==> src/rtl/trigger_gen_pkg.sv <==
// Shared definitions for the multi-channel trigger generator.
// Holds the per-channel FSM state encoding and the default channel count / counter width.
// No ports; imported by the interface, the channel and the top.
package trigger_gen_pkg;

  localparam int DEF_N_CH  = 4;
  localparam int DEF_WIDTH = 32;

  typedef enum logic [1:0] {
    IDLE  = 2'd0,
    DELAY = 2'd1,
    RUN   = 2'd2
  } ch_state_t;

endpackage

==> src/rtl/multi_trigger_gen_if.sv <==
// Bundle of per-channel control inputs and trigger/status outputs for multi_trigger_gen.
// master: the controller driving start/stop/config and observing outputs; slave: the generator.
// Optional opTrigCount exists only when MULTI_TRIGGER_GEN_COUNT_EN is defined.
interface multi_trigger_gen_if
  import trigger_gen_pkg::*;
#(
  parameter int N_CH  = DEF_N_CH,
  parameter int WIDTH = DEF_WIDTH
) ();

  logic [N_CH-1:0]       ipStart;
  logic [N_CH-1:0]       ipStop;
  logic [N_CH*WIDTH-1:0] ipPeriod;
  logic [N_CH*WIDTH-1:0] ipPhase;
  logic [N_CH*WIDTH-1:0] ipPulseWidth;
  logic [N_CH*WIDTH-1:0] ipBurst;
  logic [N_CH-1:0]       opTrigger;
  logic [N_CH-1:0]       opBusy;
  logic [N_CH-1:0]       opDone;
`ifdef MULTI_TRIGGER_GEN_COUNT_EN
  logic [N_CH*WIDTH-1:0] opTrigCount;
`endif

  modport master (
    output ipStart, ipStop, ipPeriod, ipPhase, ipPulseWidth, ipBurst,
    input  opTrigger, opBusy, opDone
`ifdef MULTI_TRIGGER_GEN_COUNT_EN
    , input opTrigCount
`endif
  );

  modport slave (
    input  ipStart, ipStop, ipPeriod, ipPhase, ipPulseWidth, ipBurst,
    output opTrigger, opBusy, opDone
`ifdef MULTI_TRIGGER_GEN_COUNT_EN
    , output opTrigCount
`endif
  );

endinterface

==> src/rtl/trigger_channel.sv <==
// One trigger channel: IDLE -> (DELAY) -> RUN periodic pulse train, optional finite burst.
// Ports: clk/rst (rst already registered, sync active-high), start/stop pulses, period/phase/
// pulse-width/burst config, registered trig/done, busy; trig_cnt with MULTI_TRIGGER_GEN_COUNT_EN.
module trigger_channel
  import trigger_gen_pkg::*;
#(
  parameter int WIDTH = DEF_WIDTH
) (
  input  logic             clk,
  input  logic             rst,
  input  logic             start,
  input  logic             stop,
  input  logic [WIDTH-1:0] period_in,
  input  logic [WIDTH-1:0] phase_in,
  input  logic [WIDTH-1:0] pw_in,
  input  logic [WIDTH-1:0] burst_in,
  output logic             trig,
  output logic             busy,
  output logic             done
`ifdef MULTI_TRIGGER_GEN_COUNT_EN
  ,
  output logic [WIDTH-1:0] trig_cnt
`endif
);

  localparam logic [WIDTH-1:0] ONE = WIDTH'(1);

  ch_state_t        state_q, state_d;
  logic [WIDTH-1:0] dly_q, dly_d;        // cycles spent in DELAY, 1-based
  logic [WIDTH-1:0] pos_q, pos_d;        // position inside current period, 1..period
  logic [WIDTH-1:0] nper_q, nper_d;      // completed periods of the burst
  logic [WIDTH-1:0] period_q, period_d;
  logic [WIDTH-1:0] pw_q, pw_d;
  logic [WIDTH-1:0] phase_q, phase_d;
  logic [WIDTH-1:0] burst_q, burst_d;
  logic             trig_q, trig_d;
  logic             done_q, done_d;

  // Zero period/width behave as one so the counter always advances and the
  // first cycle of every period is high.
  logic [WIDTH-1:0] period_eff, pw_eff;
  assign period_eff = (period_q == '0) ? ONE : period_q;
  assign pw_eff     = (pw_q == '0) ? ONE : pw_q;

  always_ff @(posedge clk) begin
    if (rst) begin
      state_q  <= IDLE;
      dly_q    <= '0;
      pos_q    <= '0;
      nper_q   <= '0;
      period_q <= '0;
      pw_q     <= '0;
      phase_q  <= '0;
      burst_q  <= '0;
      trig_q   <= 1'b0;
      done_q   <= 1'b0;
    end else begin
      state_q  <= state_d;
      dly_q    <= dly_d;
      pos_q    <= pos_d;
      nper_q   <= nper_d;
      period_q <= period_d;
      pw_q     <= pw_d;
      phase_q  <= phase_d;
      burst_q  <= burst_d;
      trig_q   <= trig_d;
      done_q   <= done_d;
    end
  end

  // Next-state and next-output logic. Trigger and done are computed for the
  // coming cycle so the outputs leave a register.
  always_comb begin
    state_d  = state_q;
    dly_d    = dly_q;
    pos_d    = pos_q;
    nper_d   = nper_q;
    period_d = period_q;
    pw_d     = pw_q;
    phase_d  = phase_q;
    burst_d  = burst_q;
    trig_d   = 1'b0;
    done_d   = 1'b0;

    if (stop) begin
      // Stop dominates a simultaneous start; harmless when already idle.
      state_d = IDLE;
      dly_d   = '0;
      pos_d   = '0;
      nper_d  = '0;
    end else if (start) begin
      // Restart from any state, abandoning a running burst without done.
      period_d = period_in;
      pw_d     = pw_in;
      phase_d  = phase_in;
      burst_d  = burst_in;
      dly_d    = '0;
      pos_d    = '0;
      nper_d   = '0;
      if (phase_in != '0) begin
        state_d = DELAY;
        dly_d   = ONE;
      end else begin
        state_d = RUN;
        pos_d   = ONE;
        trig_d  = 1'b1;
      end
    end else begin
      case (state_q)
        IDLE: ;
        DELAY: begin
          if (dly_q >= phase_q) begin
            state_d = RUN;
            dly_d   = '0;
            pos_d   = ONE;
            trig_d  = 1'b1;
          end else begin
            dly_d = dly_q + ONE;
          end
        end
        RUN: begin
          if (pos_q >= period_eff) begin
            if ((burst_q != '0) && (nper_q >= burst_q - ONE)) begin
              state_d = IDLE;
              pos_d   = '0;
              nper_d  = '0;
              done_d  = 1'b1;
            end else begin
              // Period boundary: the only point where new period/width take effect.
              pos_d    = ONE;
              trig_d   = 1'b1;
              period_d = period_in;
              pw_d     = pw_in;
              if (burst_q != '0) nper_d = nper_q + ONE;
            end
          end else begin
            pos_d  = pos_q + ONE;
            trig_d = ((pos_q + ONE) <= pw_eff);
          end
        end
        default: state_d = IDLE;
      endcase
    end
  end

  assign trig = trig_q;
  assign done = done_q;
  assign busy = (state_q != IDLE);

`ifdef MULTI_TRIGGER_GEN_COUNT_EN
  // Counts edges in step with the trigger register; a restart clears the
  // count but still counts an edge produced by that same start.
  logic [WIDTH-1:0] cnt_q;
  logic             rise;
  assign rise = trig_d & ~trig_q;

  always_ff @(posedge clk) begin
    if (rst)        cnt_q <= '0;
    else if (start) cnt_q <= rise ? ONE : '0;
    else if (rise)  cnt_q <= cnt_q + ONE;
  end

  assign trig_cnt = cnt_q;
`endif

endmodule

==> src/rtl/multi_trigger_gen.sv <==
// N_CH independent periodic trigger generators with phase delay, pulse width and burst count.
// Ports: ipClk, Reset (sync active-high, registered once before use -> two-cycle latency),
// bus (slave modport: start/stop/config in, opTrigger/opBusy/opDone out; opTrigCount with MULTI_TRIGGER_GEN_COUNT_EN).
module multi_trigger_gen
  import trigger_gen_pkg::*;
#(
  parameter int N_CH  = DEF_N_CH,
  parameter int WIDTH = DEF_WIDTH
) (
  input  logic               ipClk,
  input  logic               Reset,
  multi_trigger_gen_if.slave bus
);

  // Reset is retimed once so every channel sees a clean, flop-driven reset.
  logic rst_q;
  always_ff @(posedge ipClk) begin
    rst_q <= Reset;
  end

  logic [N_CH-1:0] trig;
  logic [N_CH-1:0] busy;
  logic [N_CH-1:0] done;
`ifdef MULTI_TRIGGER_GEN_COUNT_EN
  logic [N_CH*WIDTH-1:0] cnt;
`endif

  for (genvar i = 0; i < N_CH; i++) begin : g_ch
    trigger_channel #(
      .WIDTH (WIDTH)
    ) u_ch (
      .clk       (ipClk),
      .rst       (rst_q),
      .start     (bus.ipStart[i]),
      .stop      (bus.ipStop[i]),
      .period_in (bus.ipPeriod[i*WIDTH +: WIDTH]),
      .phase_in  (bus.ipPhase[i*WIDTH +: WIDTH]),
      .pw_in     (bus.ipPulseWidth[i*WIDTH +: WIDTH]),
      .burst_in  (bus.ipBurst[i*WIDTH +: WIDTH]),
      .trig      (trig[i]),
      .busy      (busy[i]),
      .done      (done[i])
`ifdef MULTI_TRIGGER_GEN_COUNT_EN
      ,
      .trig_cnt  (cnt[i*WIDTH +: WIDTH])
`endif
    );
  end

  assign bus.opTrigger = trig;
  assign bus.opBusy    = busy;
  assign bus.opDone    = done;
`ifdef MULTI_TRIGGER_GEN_COUNT_EN
  assign bus.opTrigCount = cnt;
`endif

endmodule

==> src/flat_wrapper.sv <==
// flat-port wrapper written by rule: the top's interface ports become plain ports
module multi_trigger_gen_flat import trigger_gen_pkg::*;
#(
  parameter int N_CH  = DEF_N_CH,
  parameter int WIDTH = DEF_WIDTH
)
  (ipClk, Reset, bus_ipStart, bus_ipStop, bus_ipPeriod, bus_ipPhase, bus_ipPulseWidth, bus_ipBurst, bus_opTrigger, bus_opBusy, bus_opDone);
  multi_trigger_gen_if #(.N_CH(N_CH), .WIDTH(WIDTH)) bus_i ();
  input  logic ipClk;
  input  logic Reset;
  input wire logic [$bits(bus_i.ipStart)-1:0] bus_ipStart;
  input wire logic [$bits(bus_i.ipStop)-1:0] bus_ipStop;
  input wire logic [$bits(bus_i.ipPeriod)-1:0] bus_ipPeriod;
  input wire logic [$bits(bus_i.ipPhase)-1:0] bus_ipPhase;
  input wire logic [$bits(bus_i.ipPulseWidth)-1:0] bus_ipPulseWidth;
  input wire logic [$bits(bus_i.ipBurst)-1:0] bus_ipBurst;
  output wire logic [$bits(bus_i.opTrigger)-1:0] bus_opTrigger;
  output wire logic [$bits(bus_i.opBusy)-1:0] bus_opBusy;
  output wire logic [$bits(bus_i.opDone)-1:0] bus_opDone;
  assign bus_i.ipStart = bus_ipStart;
  assign bus_i.ipStop = bus_ipStop;
  assign bus_i.ipPeriod = bus_ipPeriod;
  assign bus_i.ipPhase = bus_ipPhase;
  assign bus_i.ipPulseWidth = bus_ipPulseWidth;
  assign bus_i.ipBurst = bus_ipBurst;
  assign bus_opTrigger = bus_i.opTrigger;
  assign bus_opBusy = bus_i.opBusy;
  assign bus_opDone = bus_i.opDone;
  multi_trigger_gen #(.N_CH(N_CH), .WIDTH(WIDTH)) u_core (.ipClk(ipClk), .Reset(Reset), .bus(bus_i));
endmodule
==> config.mk <==
export PLATFORM = ihp-sg13g2
export DESIGN_NAME = multi_trigger_gen_flat
export DESIGN_NICKNAME = d
export VERILOG_FILES = /design/src/rtl/trigger_gen_pkg.sv /design/src/rtl/multi_trigger_gen_if.sv /design/src/rtl/trigger_channel.sv /design/src/rtl/multi_trigger_gen.sv /design/src/flat_wrapper.sv
export SDC_FILE = /design/constraint.sdc
export NUM_CORES = 2
export LEC_CHECK = 0
export BUFFER_PORTS_ARGS = -buffer_cell sg13g2_buf_4
export CAP_MARGIN = 15
export CORE_ASPECT_RATIO = 0.8
export CORE_MARGIN = 20
export CORE_UTILIZATION = 25
export CTS_BUF_LIST = sg13g2_buf_2
export DETAILED_ROUTE_END_ITERATION = 10
export MAX_ROUTING_LAYER = Metal4
export PLACE_DENSITY = 0.4
export SYNTH_ARGS = -nofsm -noshare
export SYNTH_HDL_FRONTEND = slang
export SYNTH_SLANG_ARGS = --single-unit
==> constraint.sdc <==
create_clock -name ipClk -period 3.1 [get_ports ipClk]
set_clock_uncertainty 0.05 [all_clocks]
set_input_delay 0.465 -clock ipClk [delete_from_list [all_inputs] [get_ports ipClk]]
set_output_delay 0.465 -clock ipClk [all_outputs]
set_load 0.02 [all_outputs]
==> impl_metrics.ini <==
[run_status]
status = finished clean

[synth]
yosys.area.top_type = dfrbpq_1
syn_inst = 9328
netlist_area_um2 = 123000
synthTopCellsByArea = dfrbpq_1 (36%), buf_1 (7.0%), nand2_1 (5.6%), a21oi_1 (5.4%), o21ai_1 (4.4%)
seq_area_frac_synth = 0.364
ys_types = 36
ys_warn_count = 1
synth.ff_latch_count = 913
yosysTopAreaCellShare = 0.364
ys_top_cells_by_count = buf_1 (1177), nand2_1 (952), dfrbpq_1 (913)
synth_most_common_cell = buf_1
syn_avg_cell_area_um2 = 13.2
ys.flop_type = dfrbpq_1

[routing]
vias_per_cell = 5.73
wl_per_cell_um = 30.2
ant_nets = 0
drtIter0Drc = 3379
vias = 68812
routed_wl_mm = 363
route.detailed.drc = 0
firstDrtPassIters = 6

[pwr]
ir_worst_vdd_mv = 4.94
power-per-cell-area_nw_per_um2 = 167
power_uw = 26500
p_leak_uw = 21.4

[placed_design]
dp_hpwl_mm = 285
gp_congestion = 0.647
port_buffers = 533

[setup_path]
path_buf_inv = 7
cpPeakStageDelay_ns = 0.20
worst_ep_arrival_time_ns = 3.72
path_cells = nor4_2 > buf_2 > nand4_1 > buf_2 > buf_1 > nor4_2 > nor4_2 > o21ai_1 > nand4_1 > buf_2 > nor4_1 > nor4_1 > a221oi_1 > or2_1 > nand4_1 > a221oi_1 > buf_4 > buf_16 > buf_8 > mux2_1
slowest_stage = dfrbpq_2
crit_type = reg2reg
crit_required_ns = 3.76
path_delay_family = simple AND/OR/NAND/NOR gates
critPathCaptureType = flop
start_kind = flop
worstPathMaxFanout = 8

[clocking]
cts_sinks = 913
htree_levels = 6
clock_latency_ns = 0.88
cts_buffer_depth = 4
cts_buffers = 326
cts_tree = built
cts-root-buf = buf_2
clkTransAtPathRegs_ns = 0.06

[global_route]
grt.overflow.total = 0
antenna_found_initial = 11
grt_pass1_vias = 72151
grtUsageTotal = 0.111
grt_max_degree = 9
grt_pass1_wl_mm = 527

[worst_hold_path]
hold_class = reg2reg

[layout]
post_route_cells_drive_above_1_share = 0.103
area_growth_pct = 28.8
nets = 12415
fill_cells = 32842

[floorplanning]
dieArea_um2 = 549000
tap_cells = 0
core-area_um2 = 489000
io_pins = 534
die_h_um = 667
start_util = 0.251
rows = 165
die_w_um = 824

[sta]
layout_min_cycle_time_ns = 3.06
finalSetupViolations = 0
max_freq_mhz = 327
slew_headroom = 0.780
period_share = 0.986
drv_fanout = 0
finalHoldViolations = 0
finalHoldWorstSlack_ns = 0.249
rsz0062_at_grt = true
max_slew.worst_pin.slew_ns = 0.552
report.final.slew_viol_count = 0

[flow_run]
maxCapViolCount = 0
-- cells by family (layout without fill, tap and decap cells) --
family                 count (synthesis)  after routing  synth area share
AND/OR/NAND/NOR                     4182           4182             0.307
buffers and inverters               1950           3722             0.119
AO/OA/AOI/OAI                       1686           1686             0.135
flip-flops                           913            913             0.364
XOR/XNOR                             468            468            0.0553
multiplexers                         128            128            0.0189
other                                  1            915         0.0000591
-- timing repair --
action                                 4_1_cts  5_1_grt
endpoints found under the hold margin      605      206
setup buffers                                0       62
hold buffers                               922      206
gates resized for setup                     11      167
pin swaps                                    8      120
setup endpoints to repair                  180      385
-- path summary, 6_finish.rpt --
path                                  startpoint                      endpoint  slack [ns]  depth (start not counted)
setup / recovery  u_core.g_ch[2].u_ch.burst_q[1]  u_core.g_ch[2].u_ch.pw_q[10]        0.04                         20
hold / removal      u_core.g_ch[2].u_ch.dly_q[1]  u_core.g_ch[2].u_ch.dly_q[2]        0.25                          2
hold reg to reg     u_core.g_ch[2].u_ch.dly_q[1]  u_core.g_ch[2].u_ch.dly_q[2]        0.25                          2
setup reg to reg  u_core.g_ch[2].u_ch.burst_q[1]  u_core.g_ch[2].u_ch.pw_q[10]        0.04                         20
-- cell usage in the layout (no fill, tap or decap), drive strengths merged, types with 128 or more instances in the layout --
master | Yosys | routed
buf | 1406 | 1932
dlygate4sd3 | 0 | 1128
nand2 | 952 | 952
tiehi | 1 | 913
dfrbpq | 913 | 913
a21oi | 729 | 729
inv | 544 | 662
nor2 | 661 | 661
o21ai | 591 | 591
nand3 | 547 | 547
nor3 | 355 | 355
nor2b | 340 | 340
xnor2 | 322 | 322
nand4 | 300 | 300
nand2b | 282 | 282
nor4 | 229 | 229
xor2 | 146 | 146
a22oi | 142 | 142
a221oi | 139 | 139
mux2 | 128 | 128
-- worst reg2reg max path, stage delays in order (launching register included) --
cell and delay [ns]:
dfrbpq_2 0.20, nor4_2 0.14, buf_2 0.14, nand4_1 0.17
buf_2 0.15, buf_1 0.08, nor4_2 0.16, nor4_2 0.08
o21ai_1 0.11, nand4_1 0.13, buf_2 0.11, nor4_1 0.16
nor4_1 0.10, a221oi_1 0.16, or2_1 0.11, nand4_1 0.16
a221oi_1 0.19, buf_4 0.18, buf_16 0.10, buf_8 0.09
mux2_1 0.16
-- report_power, final --
group	total (uW)	internal [uW]	switching, uW
combinational	3990	2080	1910
sequential	16600	16300	300
clock	5910	2210	3680
total	26500	20600	5890
-- registers in the layout, indices dropped and copies added (netlist names), 8 cells and up --
name                       cells
u_core.g_ch.u_ch.burst_q     128
u_core.g_ch.u_ch.dly_q       128
u_core.g_ch.u_ch.nper_q      128
u_core.g_ch.u_ch.period_q    128
u_core.g_ch.u_ch.phase_q     128
u_core.g_ch.u_ch.pos_q       128
u_core.g_ch.u_ch.pw_q        128
u_core.g_ch.u_ch.state_q       8
-- per-layer routing --
metal	part of all wire	global-route usage	wire, um	vias up
Metal4	0.021	0.00159	7710	0
Metal2	0.50	0.180	182000	31423
Metal3	0.48	0.144	173000	1222
Metal1	-	-	-	36167
Metal5	0	-	0	-
-- stage by stage --
stage | utilization | cell area [um^2] | setup slack (ns) | cells | TNS, ns
after floorplan | - | 129000 | 0.266 | 10240 | 0
after detailed placement | 0.275 | 134000 | -0.145 | 10381 | -12.26
final | 0.324 | 158000 | 0.0432 | 12014 | 0
after CTS | 0.313 | 153000 | 0.00159 | 11750 | 0
after global placement | 0.275 | 134000 | -0.0914 | 10381 | -9.03
after global routing | 0.324 | 158000 | -0.163 | 12013 | -19.56
-- cell type report --
| cell class | count | area [um^2] | area share |
|---|---|---|---|
| Timing Repair Buffer | 2731 | 36200 | 0.229 |
| Antenna cell | 2 | 10.9 | 0.0000688 |
| Tie cell | 913 | 6630 | 0.0419 |
| Inverter | 544 | 2960 | 0.0187 |
| Clock inverter | 118 | 693 | 0.00438 |
| Clock buffer | 329 | 2980 | 0.0189 |
| Multi-Input combinational cell | 6464 | 64000 | 0.405 |
| Sequential cell | 913 | 44800 | 0.283 |
No activity file was read; power rests on OpenSTA's default activity.
